`config.mk`:
```
export PLATFORM = ihp-sg13g2
export DESIGN_NAME = hazard_ctrl
export DESIGN_NICKNAME = d
export VERILOG_FILES = /design/src/rtl/hazard_ctrl.sv
export SDC_FILE = /design/constraint.sdc
export NUM_CORES = 1
export LEC_CHECK = 0
export BUFFER_PORTS_ARGS = -buffer_cell sg13g2_buf_1
export CORE_ASPECT_RATIO = 1.4
export CORE_MARGIN = 20
export CORE_UTILIZATION = 35
export CTS_BUF_LIST = sg13g2_buf_2
export DETAILED_ROUTE_END_ITERATION = 6
export GPL_TIMING_DRIVEN = 0
export PLACE_DENSITY = 0.63
export SETUP_SLACK_MARGIN = 0.2
export SYNTH_ARGS = -nofsm -noshare
export SYNTH_HDL_FRONTEND = slang
export SYNTH_SLANG_ARGS = --single-unit
```
`constraint.sdc`:
```
create_clock -name clk -period 2.36 [get_ports clk]
set_input_delay 0.472 -clock clk [delete_from_list [all_inputs] [get_ports clk]]
set_output_delay 0.472 -clock clk [all_outputs]
set_load 0.1 [all_outputs]
```
`src/rtl/hazard_ctrl.sv`:
```
// Hazard controller for the five-stage core: load-use stall, branch flush,
// operand forwarding, a post-reset flush sequencer and saturating event counters.
module hazard_ctrl #(
  parameter int REG_ADDR_WIDTH     = 5,
  parameter int CNT_WIDTH          = 32,
  parameter int RESET_FLUSH_CYCLES = 2
) (
  input  logic                      clk,
  input  logic                      reset,
  input  logic [REG_ADDR_WIDTH-1:0] Rs1D,
  input  logic [REG_ADDR_WIDTH-1:0] Rs2D,
  input  logic [REG_ADDR_WIDTH-1:0] Rs1E,
  input  logic [REG_ADDR_WIDTH-1:0] Rs2E,
  input  logic [REG_ADDR_WIDTH-1:0] RdE,
  input  logic                      ResultSrcE0,
  input  logic                      PCSrcE,
  input  logic [REG_ADDR_WIDTH-1:0] RdM,
  input  logic                      RegWriteM,
  input  logic [REG_ADDR_WIDTH-1:0] RdW,
  input  logic                      RegWriteW,
  output logic                      StallF,
  output logic                      StallD,
  output logic                      FlushD,
  output logic                      FlushE,
  output logic [1:0]                ForwardAE,
  output logic [1:0]                ForwardEE,
  input  logic                      cnt_clr,
  output logic [CNT_WIDTH-1:0]      stall_cnt,
  output logic [CNT_WIDTH-1:0]      flush_cnt,
  output logic [CNT_WIDTH-1:0]      fwd_cnt,
  output logic                      seq_busy
);

  typedef enum logic {RST_FLUSH, RUN} state_t;

  state_t               state_q, state_d;
  logic [3:0]           rfCnt_q, rfCnt_d;
  logic [CNT_WIDTH-1:0] stallCnt_q, flushCnt_q, fwdCnt_q;
  logic                 lwStall;
  logic [1:0]           fwdA, fwdB;

  always_ff @(posedge clk or negedge reset) begin
    if (!reset) begin
      state_q <= RST_FLUSH;
      rfCnt_q <= 4'(RESET_FLUSH_CYCLES - 1);
    end else begin
      state_q <= state_d;
      rfCnt_q <= rfCnt_d;
    end
  end

  always_comb begin
    state_d = state_q;
    rfCnt_d = rfCnt_q;
    if (state_q == RST_FLUSH) begin
      rfCnt_d = rfCnt_q - 4'd1;
      if (rfCnt_q == 4'd0) begin
        state_d = RUN;
        rfCnt_d = 4'd0;
      end
    end
  end

  // Memory-stage result is younger than Writeback, so it takes priority.
  always_comb begin
    fwdA = 2'b00;
    fwdB = 2'b00;
    if (RegWriteM && (RdM == Rs1E) && (Rs1E != '0))      fwdA = 2'b10;
    else if (RegWriteW && (RdW == Rs1E) && (Rs1E != '0)) fwdA = 2'b01;
    if (RegWriteM && (RdM == Rs2E) && (Rs2E != '0))      fwdB = 2'b10;
    else if (RegWriteW && (RdW == Rs2E) && (Rs2E != '0)) fwdB = 2'b01;
    lwStall = ResultSrcE0 && (RdE != '0) && ((RdE == Rs1D) || (RdE == Rs2D));
  end

  always_comb begin
    StallF    = 1'b1;
    StallD    = 1'b0;
    FlushD    = 1'b1;
    FlushE    = 1'b1;
    ForwardAE = 2'b00;
    ForwardEE = 2'b00;
    seq_busy  = 1'b1;
    if (state_q == RUN) begin
      StallF    = lwStall && !PCSrcE;
      StallD    = lwStall && !PCSrcE;
      FlushD    = PCSrcE;
      FlushE    = lwStall || PCSrcE;
      ForwardAE = fwdA;
      ForwardEE = fwdB;
      seq_busy  = 1'b0;
    end
  end

  // Counters only move in RUN, stick at all-ones, and a clear beats any increment.
  always_ff @(posedge clk or negedge reset) begin
    if (!reset) begin
      stallCnt_q <= '0;
      flushCnt_q <= '0;
      fwdCnt_q   <= '0;
    end else if (cnt_clr) begin
      stallCnt_q <= '0;
      flushCnt_q <= '0;
      fwdCnt_q   <= '0;
    end else if (state_q == RUN) begin
      if (StallF && (stallCnt_q != '1))
        stallCnt_q <= stallCnt_q + CNT_WIDTH'(1);
      if (PCSrcE && (flushCnt_q != '1))
        flushCnt_q <= flushCnt_q + CNT_WIDTH'(1);
      if (((ForwardAE != 2'b00) || (ForwardEE != 2'b00)) && (fwdCnt_q != '1))
        fwdCnt_q <= fwdCnt_q + CNT_WIDTH'(1);
    end
  end

  assign stall_cnt = stallCnt_q;
  assign flush_cnt = flushCnt_q;
  assign fwd_cnt   = fwdCnt_q;

endmodule

```
==> run_summary.xml, run 1 <==
<?xml version="1.0" encoding="UTF-8"?>
<metrics>
  <group name="status">
    <metric name="result_of_the_run" unit="">finished, violations left</metric>
    <metric name="failing_checks" unit="">fanout limit</metric>
  </group>
  <group name="timing">
    <metric name="timing_max_transition_violations_final" unit="">0</metric>
    <metric name="timing.fmax" unit="MHz">486.5</metric>
    <metric name="final.hold.worst_slack" unit="ps">302.9</metric>
    <metric name="setup-violations-final" unit="">0</metric>
    <metric name="timing.final.hold_violations" unit="">0</metric>
    <metric name="setup-tns-final" unit="ps">0</metric>
    <metric name="finalWorstPathRequiredPeriod" unit="ps">2056</metric>
    <metric name="fin_worst_skew" unit="ps">16.89</metric>
    <metric name="setup_repair_after_global_routing_missed_its_margin" unit="">no</metric>
    <metric name="drv_fanout" unit="">1</metric>
    <metric name="maxSlewHeadroom" unit="">0.8131</metric>
    <metric name="fin_crit_sh" unit="">0.8711</metric>
    <metric name="slew_worst_pin" unit="ps">468.7</metric>
  </group>
  <group name="detailed_routing">
    <metric name="detail_route.vias_per_cell" unit="">5.927</metric>
    <metric name="number_of_drc_markers_in_iteration_0" unit="">269</metric>
    <metric name="final_wl" unit="microns">25000</metric>
    <metric name="route.vias.total" unit="">5210</metric>
    <metric name="drt_pass1_iterations" unit="">4</metric>
    <metric name="drtAntennaViolNets" unit="">0</metric>
    <metric name="drc_errors" unit="">0</metric>
    <metric name="wire_per_inst" unit="microns">28.45</metric>
  </group>
  <group name="logic_synthesis">
    <metric name="post_synth_instance_area" unit="sq mm">0.01076</metric>
    <metric name="share_of_synthesized_area_spent_on_multiplexers" unit="">0.05398</metric>
    <metric name="synth_largest_type_area_fraction" unit="">0.4600</metric>
    <metric name="synth.top_cells.by_area" unit="">sg13g2_dfrbpq_1, sg13g2_nor2_1, sg13g2_xnor2_1</metric>
    <metric name="number_of_synthesis_warnings" unit="">1</metric>
    <metric name="yosys.area_share.simple" unit="">0.3094</metric>
    <metric name="synth_compound_gate_area_share" unit="">0.02445</metric>
    <metric name="synth_largest_area_cell" unit="">sg13g2_dfrbpq_1</metric>
    <metric name="synth_seq_cells" unit="">101</metric>
    <metric name="dominant_combinational_cell_family_by_area_after_synthesis" unit="">simple AND/OR/NAND/NOR gates</metric>
    <metric name="synth_cell_types" unit="">34</metric>
    <metric name="avgSynthCellArea" unit="sq um">16.35</metric>
    <metric name="yosysSeqAreaShare" unit="">0.4600</metric>
    <metric name="netlist_instances" unit="">658</metric>
    <metric name="syn_nets" unit="">700</metric>
    <metric name="xor_xnor_share_of_the_synthesized_area" unit="">0.1107</metric>
  </group>
  <group name="final_layout">
    <metric name="final_layout_size_suffix_gt1_frac" unit="">0.05575</metric>
    <metric name="insertedDiodeCount" unit="">0</metric>
    <metric name="final_cell_area" unit="sq mm">0.01243</metric>
    <metric name="fin_cells" unit="">879</metric>
    <metric name="fillers" unit="">1902</metric>
    <metric name="final_nets" unit="">912</metric>
    <metric name="flow.area_growth_from_synthesis" unit="%">15.55</metric>
  </group>
  <group name="cts">
    <metric name="cts_max_level" unit="">4</metric>
    <metric name="clock_insertion_delay_at_the_later_pin_of_the_skew_report" unit="ps">350</metric>
    <metric name="cts_tree" unit="">built</metric>
    <metric name="cts_made_buffers" unit="">17</metric>
    <metric name="clock_tree.root_cell" unit="">sg13g2_buf_2</metric>
    <metric name="clkSlewWorstSetupHoldPaths" unit="ps">90</metric>
    <metric name="clock_sink_count" unit="">101</metric>
    <metric name="clock_path_buffers" unit="">2</metric>
    <metric name="hold_buffers" unit="">0</metric>
  </group>
  <group name="pwr">
    <metric name="peakVddDrop" unit="uV">3238</metric>
    <metric name="power-per-cell-area" unit="mW/mm^2">244.0</metric>
    <metric name="p_leak" unit="nW">1144</metric>
  </group>
  <group name="global_routing">
    <metric name="globalRoute.totalOverflow" unit="">0</metric>
    <metric name="initial_antenna_violation_count" unit="">0</metric>
    <metric name="global_route_wire_length_before_repair" unit="microns">38610</metric>
    <metric name="largest_net_degree_at_the_start_of_global_routing" unit="">17</metric>
    <metric name="grt_usage" unit="">0.07323</metric>
    <metric name="grt_pass1_vias" unit="">5390</metric>
  </group>
  <group name="placed_design">
    <metric name="placedInstanceArea" unit="sq mm">0.01213</metric>
    <metric name="io_buffers" unit="">145</metric>
    <metric name="dp.final_hpwl" unit="microns">19770</metric>
    <metric name="globalplace.congestion" unit="">0.5969</metric>
    <metric name="placedCellCount" unit="">847</metric>
  </group>
  <group name="hold_path">
    <metric name="hold_start" unit="">rfCnt_q[3]</metric>
    <metric name="hold_depth" unit="">1</metric>
    <metric name="worst_hold_path_endpoint" unit="">rfCnt_q[3]</metric>
    <metric name="hold_class" unit="">reg2reg</metric>
  </group>
  <group name="setup_path">
    <metric name="reg2regPathDepth" unit="">10</metric>
    <metric name="cp.arrival" unit="ps">1580</metric>
    <metric name="largest_fanout_on_the_critical_path" unit="">8</metric>
    <metric name="critical_register_to_register_path_startpoint" unit="">stall_cnt[2]</metric>
    <metric name="worstPathRequired" unit="ps">1890</metric>
    <metric name="end_kind" unit="">output port</metric>
    <metric name="setup.reg_to_reg.worst_slack" unit="ps">430</metric>
    <metric name="timing.setup.critical_path_class" unit="">in2out</metric>
    <metric name="start_kind" unit="">input port</metric>
    <metric name="r2r_end" unit="">stall_cnt[11]</metric>
  </group>
  <group name="floorplan">
    <metric name="tap_cell_count" unit="">0</metric>
    <metric name="pin_count" unit="">147</metric>
    <metric name="die-area" unit="sq mm">0.04655</metric>
    <metric name="chipHeight" unit="microns">247.4</metric>
    <metric name="effective_utilization_at_floorplan" unit="">0.3564</metric>
    <metric name="floorplan_core_area" unit="sq mm">0.03018</metric>
    <metric name="die_w" unit="microns">188.2</metric>
    <metric name="core.rowCount" unit="">54</metric>
  </group>
  <group name="run">
    <metric name="max_cap_violations" unit="">0</metric>
  </group>
</metrics>
[what timing repair did]
item,CTS,global route
setup buffers,4,0
endpoints found under the setup margin,2,2
pin swaps,2,0
cloned,0,0
gates resized for setup,6,4
[worst max-delay path, cell delays in order]
cell and delay, ps:
sg13g2_buf_1 90, sg13g2_xor2_1 120, sg13g2_nor3_1 120, sg13g2_a22oi_1 120
sg13g2_or3_1 160, sg13g2_buf_2 110, sg13g2_buf_2 100, sg13g2_buf_2 130
sg13g2_nand2_2 50, sg13g2_buf_8 110
[registers in the layout (all words and copies together) (netlist names)]
signal and cells:
flush_cnt 32, fwd_cnt 32, stall_cnt 32, rfCnt_q 4
state_q 1
[layout make-up]
| type | instances | area [sq um] | share of cell area |
|---|---|---|---|
| Sequential cell | 101 | 4948 | 0.3981 |
| Clock buffer | 17 | 154.2 | 0.01241 |
| Inverter | 24 | 132.5 | 0.01066 |
| Timing Repair Buffer | 193 | 1442 | 0.1161 |
| Buffer | 35 | 326.6 | 0.02628 |
| Clock inverter | 11 | 59.88 | 0.004818 |
| Multi-Input combinational cell | 498 | 5365 | 0.4317 |
[power by group]
| part | internal, mW | switching (mW) |
|---|---|---|
| clock network | 0.156 | 0.395 |
| registers | 2.28 | 0.00393 |
| logic | 0.0597 | 0.138 |
[cells in the mapped netlist]
cell type	number
sg13g2_or2_1	3
sg13g2_mux2_1	32
sg13g2_nand2_2	1
sg13g2_and2_1	13
sg13g2_inv_1	24
sg13g2_and2_2	1
sg13g2_buf_2	8
sg13g2_or4_1	7
sg13g2_nor3_1	31
sg13g2_or3_1	4
sg13g2_nor2_2	2
sg13g2_buf_8	2
sg13g2_nand3b_1	2
sg13g2_and4_1	17
sg13g2_a21oi_1	11
sg13g2_nand2b_1	5
sg13g2_and4_2	2
sg13g2_dfrbpq_1	101
sg13g2_nor2b_1	35
sg13g2_nand2_1	36
sg13g2_buf_1	23
sg13g2_nor3_2	2
sg13g2_a21o_1	4
sg13g2_xor2_1	38
sg13g2_nor4_1	21
sg13g2_nor4_2	3
sg13g2_nand3_1	30
sg13g2_a22oi_1	2
sg13g2_nor2_1	106
sg13g2_xnor2_1	44
sg13g2_buf_4	2
sg13g2_nand4_1	27
sg13g2_and3_1	9
sg13g2_o21ai_1	10
[through the flow]
| step | total power, mW | setup slack [ps] | utilization |
|---|---|---|---|
| 3_5_place_dp | 2.537 | -48.30 | 0.4021 |
| 3_3_place_gp | 2.532 | -895.2 | 0.3915 |
| 6_report | 3.033 | 304.3 | 0.4119 |
| 4_1_cts | 3.053 | 217.6 | 0.4110 |
| 2_1_floorplan | 2.443 | 224.9 | - |
| 5_1_grt | 3.126 | 215.0 | 0.4119 |
[layout by cell type, fill, tap and decap left out, drive strengths merged]
master / instances
mux2: 32
a21oi: 11
a21o: 4
xor2: 38
or4: 7
nor2: 108
and4: 19
nand3: 30
nor4: 24
nor2b: 35
xnor2: 44
and2: 14
o21ai: 10
or3: 4
nand4: 27
buf: 245
or2: 3
nand2: 37
nor3: 33
and3: 9
dfrbpq: 101
inv: 35
a22oi: 2
nand2b: 5
nand3b: 2
[worst max-delay path by stage]
stage / from / to / slack, ps / cells past startpoint
2_1_floorplan: PCSrcE / StallF / 220 / 5
3_5_place_dp: RdE[0] / StallF / -50 / 10
4_1_cts: RdE[0] / StallF / 220 / 10
6_report: RdE[0] / StallF / 300 / 10
3_3_place_gp: reset / fwd_cnt[23] / -900 / 1
5_1_grt: fwd_cnt[9] / fwd_cnt[14] / 220 / 9
[routing by layer]
layer	wire length [microns]	global-route usage	vias up
Metal5	0	0	-
Metal4	410	0	0
Metal3	10960	0.1112	59
Metal2	13640	0.1909	2397
Metal1	-	-	2754
[logic make-up after synthesis]
kind of cell              after synthesis
DFF                                   101
muxes                                  32
AOI/OAI and AO/OA                      27
and+or+nand+nor                       357
xor gates and xnor gates               82
buffers and inverters                  59
Note: power is estimated with default switching activity, not from simulation.
==> inputs of run 2 (changes only) <==
--- a/config.mk
+++ b/config.mk
@@ -11,7 +11,7 @@
 export CORE_UTILIZATION = 35
 export CTS_BUF_LIST = sg13g2_buf_2
 export DETAILED_ROUTE_END_ITERATION = 6
-export GPL_TIMING_DRIVEN = 0
+export GPL_TIMING_DRIVEN = 1
 export PLACE_DENSITY = 0.63
 export SETUP_SLACK_MARGIN = 0.2
 export SYNTH_ARGS = -nofsm -noshare
==> run 2 against run 1 <==
The flow still finishes with violations (fanout limit). Sequential share of layout area up 0.81 points. Global-route usage shrank 0.65 points. First-iteration DRC count decreased by 5.2%. Sequential cell count stayed put. Maximum frequency is 7.2% higher. Total power fell by 0.63%. Clock power fell by 0.7%. Sequential power barely moved.
==> run_summary.xml, run 2 (synthesis results as in run 1) <==
<?xml version="1.0" encoding="UTF-8"?>
<metrics>
  <group name="status">
    <metric name="result_of_the_run" unit="">finished, violations left</metric>
    <metric name="failing_checks" unit="">fanout limit</metric>
  </group>
  <group name="global_routing">
    <metric name="largest_net_degree_at_the_start_of_global_routing" unit="">17</metric>
    <metric name="initial_antenna_violation_count" unit="">0</metric>
    <metric name="grt_pass1_vias" unit="">5177</metric>
    <metric name="global_route_wire_length_before_repair" unit="microns">35830</metric>
    <metric name="grt_usage" unit="">0.06676</metric>
    <metric name="globalRoute.totalOverflow" unit="">0</metric>
  </group>
  <group name="detailed_routing">
    <metric name="metal3RoutedLength" unit="microns">9818</metric>
    <metric name="metal2Wirelength" unit="microns">12510</metric>
    <metric name="drt_pass1_iterations" unit="">4</metric>
    <metric name="final_wl" unit="microns">22800</metric>
    <metric name="route.vias.total" unit="">5033</metric>
    <metric name="metal4_length" unit="microns">479</metric>
    <metric name="detail_route.vias_per_cell" unit="">5.873</metric>
    <metric name="drtAntennaViolNets" unit="">0</metric>
    <metric name="wire_per_inst" unit="microns">26.61</metric>
    <metric name="number_of_drc_markers_in_iteration_0" unit="">255</metric>
    <metric name="drc_errors" unit="">0</metric>
  </group>
  <group name="timing">
    <metric name="setup-tns-final" unit="ps">0</metric>
    <metric name="fin_worst_skew" unit="ps">17.18</metric>
    <metric name="setup-violations-final" unit="">0</metric>
    <metric name="slew_worst_pin" unit="ps">468.0</metric>
    <metric name="fin_crit_sh" unit="">0.8124</metric>
    <metric name="finalWorstPathRequiredPeriod" unit="ps">1917</metric>
    <metric name="maxSlewHeadroom" unit="">0.8134</metric>
    <metric name="drv_fanout" unit="">1</metric>
    <metric name="final.setup.worst_slack" unit="ps">442.7</metric>
    <metric name="setup_repair_after_global_routing_missed_its_margin" unit="">no</metric>
    <metric name="timing.fmax" unit="MHz">521.6</metric>
    <metric name="timing.final.hold_violations" unit="">0</metric>
    <metric name="timing_max_transition_violations_final" unit="">0</metric>
  </group>
  <group name="final_layout">
    <metric name="final_cell_area" unit="sq mm">0.01218</metric>
    <metric name="mostFrequentLayoutCell" unit="">sg13g2_buf_1</metric>
    <metric name="mostFrequentLayoutCells" unit="">sg13g2_buf_1, sg13g2_nor2_1, sg13g2_dfrbpq_1, sg13g2_xnor2_1, sg13g2_xor2_1</metric>
    <metric name="insertedDiodeCount" unit="">0</metric>
    <metric name="final_nets" unit="">890</metric>
    <metric name="flow.area_growth_from_synthesis" unit="%">13.26</metric>
    <metric name="final_layout_size_suffix_gt1_frac" unit="">0.04551</metric>
    <metric name="finalCoreUtilization" unit="">0.4037</metric>
  </group>
  <group name="run">
    <metric name="max_cap_violations" unit="">0</metric>
  </group>
  <group name="cts">
    <metric name="cts_tree" unit="">built</metric>
    <metric name="hold_buffers" unit="">0</metric>
    <metric name="clock_insertion_delay_at_the_later_pin_of_the_skew_report" unit="ps">360</metric>
    <metric name="clock_path_buffers" unit="">2</metric>
    <metric name="postCtsSetupBuffers" unit="">0</metric>
    <metric name="clock_sink_count" unit="">101</metric>
    <metric name="postCtsResizedCells" unit="">0</metric>
    <metric name="clkSlewWorstSetupHoldPaths" unit="ps">90</metric>
    <metric name="cts_made_buffers" unit="">17</metric>
    <metric name="cts_max_level" unit="">4</metric>
    <metric name="clock_tree.root_cell" unit="">sg13g2_buf_2</metric>
  </group>
  <group name="floorplan">
    <metric name="pin_count" unit="">147</metric>
    <metric name="tap_cell_count" unit="">0</metric>
    <metric name="chipHeight" unit="microns">247.4</metric>
    <metric name="floorplan_core_area" unit="sq mm">0.03018</metric>
    <metric name="die_w" unit="microns">188.2</metric>
    <metric name="core.rowCount" unit="">54</metric>
    <metric name="effective_utilization_at_floorplan" unit="">0.3564</metric>
    <metric name="die-area" unit="sq mm">0.04655</metric>
  </group>
  <group name="setup_path">
    <metric name="end_kind" unit="">flip-flop</metric>
    <metric name="worstPathRequired" unit="ps">2590</metric>
    <metric name="cp_cell_sequence" unit="">and4_2 &gt; nand4_1 &gt; nor4_2 &gt; and3_1 &gt; buf_1 &gt; nor4_1 &gt; mux2_1</metric>
    <metric name="timing.critical_path.buf_inv" unit="">1</metric>
    <metric name="critPathSlowestCell" unit="">sg13g2_nor4_2</metric>
    <metric name="crit_family" unit="">simple AND/OR/NAND/NOR gates</metric>
    <metric name="start_kind" unit="">flip-flop</metric>
    <metric name="largest_fanout_on_the_critical_path" unit="">8</metric>
    <metric name="crit_path_max_incr_delay" unit="ps">330</metric>
    <metric name="cp.arrival" unit="ps">2150</metric>
    <metric name="timing.setup.critical_path_class" unit="">reg2reg</metric>
  </group>
  <group name="placed_design">
    <metric name="globalplace.congestion" unit="">0.5932</metric>
    <metric name="placedInstanceArea" unit="sq mm">0.01197</metric>
    <metric name="dp.final_hpwl" unit="microns">18250</metric>
    <metric name="pre_cts_slack" unit="ps">310.0</metric>
    <metric name="io_buffers" unit="">146</metric>
  </group>
  <group name="pwr">
    <metric name="peakVddDrop" unit="uV">2227</metric>
    <metric name="design_power_total" unit="mW">3.013</metric>
    <metric name="power-per-cell-area" unit="mW/mm^2">247.4</metric>
    <metric name="p_leak" unit="nW">1155</metric>
  </group>
  <group name="hold_path">
    <metric name="hold_class" unit="">reg2reg</metric>
  </group>
</metrics>
## run 2: changes by cell type in the layout (fill, tap and decap cells not counted), sizes merged
cell  before  now
buf      245  223
## run 2: routing by layer
metal | share of wire | vias up | track usage
Metal1 | - | 2713 | -
Metal2 | 0.55 | 2244 | 0.1764
Metal3 | 0.43 | 76 | 0.09918
Metal4 | 0.021 | 0 | 0.0003848
Metal5 | 0 | - | 0
## run 2: power by group
part | switching [mW] | internal (mW) | total [mW]
logic | 0.126 | 0.0559 | 0.182
clock network | 0.390 | 0.156 | 0.547
registers | 0.00441 | 2.28 | 2.28
total | 0.520 | 2.49 | 3.01
## run 2: through the flow
step | hold slack (ps) | cells
2_1_floorplan | 265.2 | 658
3_3_place_gp | 280.3 | 829
3_5_place_dp | 281.3 | 829
4_1_cts | 305.4 | 857
5_1_grt | 321.3 | 857
6_report | 300.0 | 857
## run 2: final timing paths
path	slack, ps	from	endpoint	cells past startpoint
max	440	fwd_cnt[8]	fwd_cnt[11]	7
min reg2reg	300	rfCnt_q[3]	rfCnt_q[3]	1
max in group asynchronous	1360	reset	fwd_cnt[21]	4
min	300	rfCnt_q[3]	rfCnt_q[3]	1
min in group asynchronous	550	reset	fwd_cnt[10]	2
max reg2reg	440	fwd_cnt[8]	fwd_cnt[11]	7
## run 2: layout make-up
type                            instances  area, sq um
Clock buffer                           17        154.2
Clock inverter                         11        59.88
Fill cell                            1922        18000
Inverter                               24        132.5
Multi-Input combinational cell        498         5365
Sequential cell                       101         4948
Timing Repair Buffer                  206         1522
==> inputs of run 3 (changes only) <==
--- a/config.mk
+++ b/config.mk
@@ -5,6 +5,7 @@
 export SDC_FILE = /design/constraint.sdc
 export NUM_CORES = 1
 export LEC_CHECK = 0
+export ABC_AREA = 1
 export BUFFER_PORTS_ARGS = -buffer_cell sg13g2_buf_1
 export CORE_ASPECT_RATIO = 1.4
 export CORE_MARGIN = 20
@@ -12,7 +13,7 @@
 export CTS_BUF_LIST = sg13g2_buf_2
 export DETAILED_ROUTE_END_ITERATION = 6
 export GPL_TIMING_DRIVEN = 1
-export PLACE_DENSITY = 0.63
+export PLACE_DENSITY = 0.62
 export SETUP_SLACK_MARGIN = 0.2
 export SYNTH_ARGS = -nofsm -noshare
 export SYNTH_HDL_FRONTEND = slang
==> constraint.sdc (replaced) <==
create_clock -name clk -period 2 [get_ports clk]
set_input_delay 0.4 -clock clk [delete_from_list [all_inputs] [get_ports clk]]
set_output_delay 0.4 -clock clk [all_outputs]
set_load 0.1 [all_outputs]
==> run 3 against run 2 <==
The flow finishes with violations (fanout limit, setup timing). Sequential share of layout area shrank 9.5 points. Maximum frequency fell by 27%. Sequential power increased by 18%. Utilization increased by 10 points. Global-route usage is 1.1 points higher. Cell area rose by 31%. Critical endpoint is now flush_cnt[13]. Largest power group unchanged.
==> run_summary.xml, run 3 <==
<?xml version="1.0" encoding="UTF-8"?>
<metrics>
  <group name="logic_synthesis">
    <metric name="synth_seq_cells" unit="">101</metric>
    <metric name="netlist_instances" unit="">876</metric>
    <metric name="synth.most_common_cell" unit="">sg13g2_nand2_1</metric>
    <metric name="yosysSeqAreaShare" unit="">0.4309</metric>
    <metric name="synth_cell_types" unit="">24</metric>
    <metric name="synth_largest_area_cell" unit="">sg13g2_dfrbpq_1</metric>
    <metric name="synth-main-ff-cell" unit="">sg13g2_dfrbpq_1</metric>
    <metric name="synth.top_cells.by_area" unit="">sg13g2_dfrbpq_1, sg13g2_nand2_1, sg13g2_nand3_1</metric>
    <metric name="syn_nets" unit="">918</metric>
    <metric name="post_synth_instance_area" unit="sq mm">0.01148</metric>
    <metric name="post_synth_most_frequent_cells" unit="">sg13g2_nand2_1, sg13g2_inv_1, sg13g2_dfrbpq_1, sg13g2_nand3_1, sg13g2_nor2_1</metric>
    <metric name="number_of_synthesis_warnings" unit="">1</metric>
    <metric name="synth_largest_type_area_fraction" unit="">0.4309</metric>
    <metric name="avgSynthCellArea" unit="sq um">13.11</metric>
  </group>
  <group name="setup_path">
    <metric name="r2r_end" unit="">flush_cnt[13]</metric>
    <metric name="crit_path_max_incr_delay" unit="ps">220</metric>
    <metric name="start_kind" unit="">flip-flop</metric>
    <metric name="end_kind" unit="">flip-flop</metric>
    <metric name="crit_path_frequent_cell" unit="">sg13g2_buf_1</metric>
    <metric name="crit_path_start" unit="">flush_cnt[3]</metric>
    <metric name="setup.reg_to_reg.worst_slack" unit="ps">-620</metric>
    <metric name="critical_register_to_register_path_startpoint" unit="">flush_cnt[3]</metric>
    <metric name="largest_fanout_on_the_critical_path" unit="">2</metric>
    <metric name="critical_path.endpoint" unit="">flush_cnt[13]</metric>
    <metric name="timing.setup.critical_path_class" unit="">reg2reg</metric>
    <metric name="worstPathRequired" unit="ps">2240</metric>
    <metric name="reg2regPathDepth" unit="">31</metric>
    <metric name="critPathSlowestCell" unit="">sg13g2_dfrbpq_2</metric>
    <metric name="cp.arrival" unit="ps">2860</metric>
  </group>
  <group name="detailed_routing">
    <metric name="detail_route.vias_per_cell" unit="">5.398</metric>
    <metric name="drt_pass1_iterations" unit="">4</metric>
    <metric name="number_of_drc_markers_in_iteration_0" unit="">361</metric>
    <metric name="drc_errors" unit="">0</metric>
    <metric name="final_wl" unit="microns">29340</metric>
    <metric name="drtAntennaViolNets" unit="">0</metric>
    <metric name="wire_per_inst" unit="microns">22.68</metric>
    <metric name="route.vias.total" unit="">6985</metric>
  </group>
  <group name="floorplan">
    <metric name="die-area" unit="sq mm">0.04910</metric>
    <metric name="tap_cell_count" unit="">0</metric>
    <metric name="chipHeight" unit="microns">254.3</metric>
    <metric name="effective_utilization_at_floorplan" unit="">0.3618</metric>
    <metric name="die_w" unit="microns">193.1</metric>
    <metric name="floorplan_core_area" unit="sq mm">0.03173</metric>
    <metric name="pin_count" unit="">147</metric>
    <metric name="core.rowCount" unit="">55</metric>
  </group>
  <group name="timing">
    <metric name="timing.fmax" unit="MHz">381.9</metric>
    <metric name="fin_crit_sh" unit="">1.309</metric>
    <metric name="timing.final.hold_violations" unit="">0</metric>
    <metric name="finalWorstPathRequiredPeriod" unit="ps">2619</metric>
    <metric name="setup_repair_after_global_routing_missed_its_margin" unit="">yes</metric>
    <metric name="fin_worst_skew" unit="ps">21.24</metric>
    <metric name="drv_fanout" unit="">1</metric>
    <metric name="slew_worst_pin" unit="ps">453.9</metric>
    <metric name="timing_max_transition_violations_final" unit="">0</metric>
    <metric name="final.setup.worst_slack" unit="ps">-618.8</metric>
    <metric name="setup-tns-final" unit="ps">-51840</metric>
    <metric name="setup-violations-final" unit="">96</metric>
    <metric name="maxSlewHeadroom" unit="">0.8190</metric>
  </group>
  <group name="status">
    <metric name="result_of_the_run" unit="">finished, violations left</metric>
    <metric name="failing_checks" unit="">fanout limit, setup timing</metric>
  </group>
  <group name="global_routing">
    <metric name="initial_antenna_violation_count" unit="">0</metric>
    <metric name="grt_pass1_vias" unit="">6839</metric>
    <metric name="globalRoute.totalOverflow" unit="">0</metric>
    <metric name="largest_net_degree_at_the_start_of_global_routing" unit="">17</metric>
    <metric name="grt_usage" unit="">0.07825</metric>
    <metric name="global_route_wire_length_before_repair" unit="microns">45080</metric>
  </group>
  <group name="cts">
    <metric name="clock_path_buffers" unit="">2</metric>
    <metric name="clock_insertion_delay_at_the_later_pin_of_the_skew_report" unit="ps">360</metric>
    <metric name="cts_tree" unit="">built</metric>
    <metric name="clkSlewWorstSetupHoldPaths" unit="ps">90</metric>
    <metric name="clock_sink_count" unit="">101</metric>
    <metric name="cts_made_buffers" unit="">17</metric>
    <metric name="hold_buffers" unit="">0</metric>
    <metric name="cts_max_level" unit="">4</metric>
    <metric name="clock_tree.root_cell" unit="">sg13g2_buf_2</metric>
  </group>
  <group name="placed_design">
    <metric name="dp.final_hpwl" unit="microns">21840</metric>
    <metric name="globalplace.congestion" unit="">0.5603</metric>
    <metric name="io_buffers" unit="">146</metric>
    <metric name="placedCellCount" unit="">1173</metric>
  </group>
  <group name="final_layout">
    <metric name="final_layout_size_suffix_gt1_frac" unit="">0.2249</metric>
    <metric name="mostFrequentLayoutCell" unit="">sg13g2_buf_1</metric>
    <metric name="fillers" unit="">1938</metric>
    <metric name="final_nets" unit="">1323</metric>
    <metric name="fin_cells" unit="">1294</metric>
    <metric name="mostFrequentLayoutCells" unit="">sg13g2_buf_1, sg13g2_inv_1, sg13g2_nand2_2, sg13g2_nand2_1, sg13g2_nand3_1</metric>
    <metric name="insertedDiodeCount" unit="">0</metric>
    <metric name="flow.area_growth_from_synthesis" unit="%">39.30</metric>
  </group>
  <group name="pwr">
    <metric name="p_leak" unit="nW">1052</metric>
    <metric name="peakVddDrop" unit="uV">4032</metric>
    <metric name="power-per-cell-area" unit="mW/mm^2">237.3</metric>
  </group>
  <group name="run">
    <metric name="max_cap_violations" unit="">0</metric>
  </group>
  <group name="hold_path">
    <metric name="hold_class" unit="">reg2reg</metric>
  </group>
</metrics>
==> run 3: how the worst min path moves through the flow <==
stage	startpoint	to	slack [ps]	cells after the start
final	fwd_cnt[23]	fwd_cnt[23]	320	2
after global routing	fwd_cnt[28]	fwd_cnt[28]	350	2
after CTS	rfCnt_q[3]	rfCnt_q[3]	320	2
after detailed placement	rfCnt_q[3]	rfCnt_q[3]	300	2
after global placement	fwd_cnt[23]	fwd_cnt[23]	300	2
after floorplan	rfCnt_q[3]	rfCnt_q[3]	270	2
==> run 3: cells by family after synthesis <==
family,share of synthesized area
and+or+nand+nor,0.3976
buffers and inverters,0.08692
DFF,0.4309
xor gates and xnor gates,0.04172
AOI/OAI and AO/OA,0.04281
==> run 3: per-stage QoR <==
stage | worst slack, ps | utilization | power [mW] | instance area (sq um) | hold slack [ps]
2_1_floorplan | -1039 | - | 2.982 | 11880 | 273.7
3_3_place_gp | -538.7 | 0.4447 | 3.124 | 14110 | 295.2
3_5_place_dp | -582.6 | 0.4447 | 3.126 | 14110 | 295.9
4_1_cts | -598.7 | 0.4844 | 3.804 | 15370 | 322.4
5_1_grt | -905.0 | 0.5040 | 3.932 | 15990 | 347.9
6_report | -618.8 | 0.5040 | 3.795 | 15990 | 322.2
==> run 3: area by class of cell <==
cell class	instances	area, sq um	area share
multi-input cells	622	6098	0.3813
repair buffers	426	4019	0.2513
clock buffers	21	190.5	0.01191
inverters	113	644.1	0.04027
clock inverters	11	59.88	0.003744
flip-flops and latches	101	4982	0.3115
==> run 3: what timing repair did <==
item | 4_1_cts | 5_1_grt
setup buffers | 71 | 18
setup endpoints to repair | 97 | 99
endpoints found under the hold margin | 0 | 0
resized for setup | 80 | 93
pin swaps | 27 | 39
==> run 3: where the power goes <==
group	switching (mW)	internal, mW
Sequential	0.00380	2.70
Clock	0.470	0.221
Combinational	0.249	0.149
Total	0.723	3.07
==> run 3: critical path: cells and delay by family, from the launching register on <==
| kind | cells | cell delay (ps) |
|---|---|---|
| buffers and inverters | 22 | 1480 |
| DFF | 1 | 220 |
| and+or+nand+nor | 9 | 820 |
==> run 3: metal layers <==
layer   wire length, microns  track usage  vias to the layer above
Metal5                     2            0                        -
Metal3                 11920       0.1155                      161
Metal4                   850            0                        2
Metal2                 16570       0.2063                     3067
Metal1                     -            -                     3755
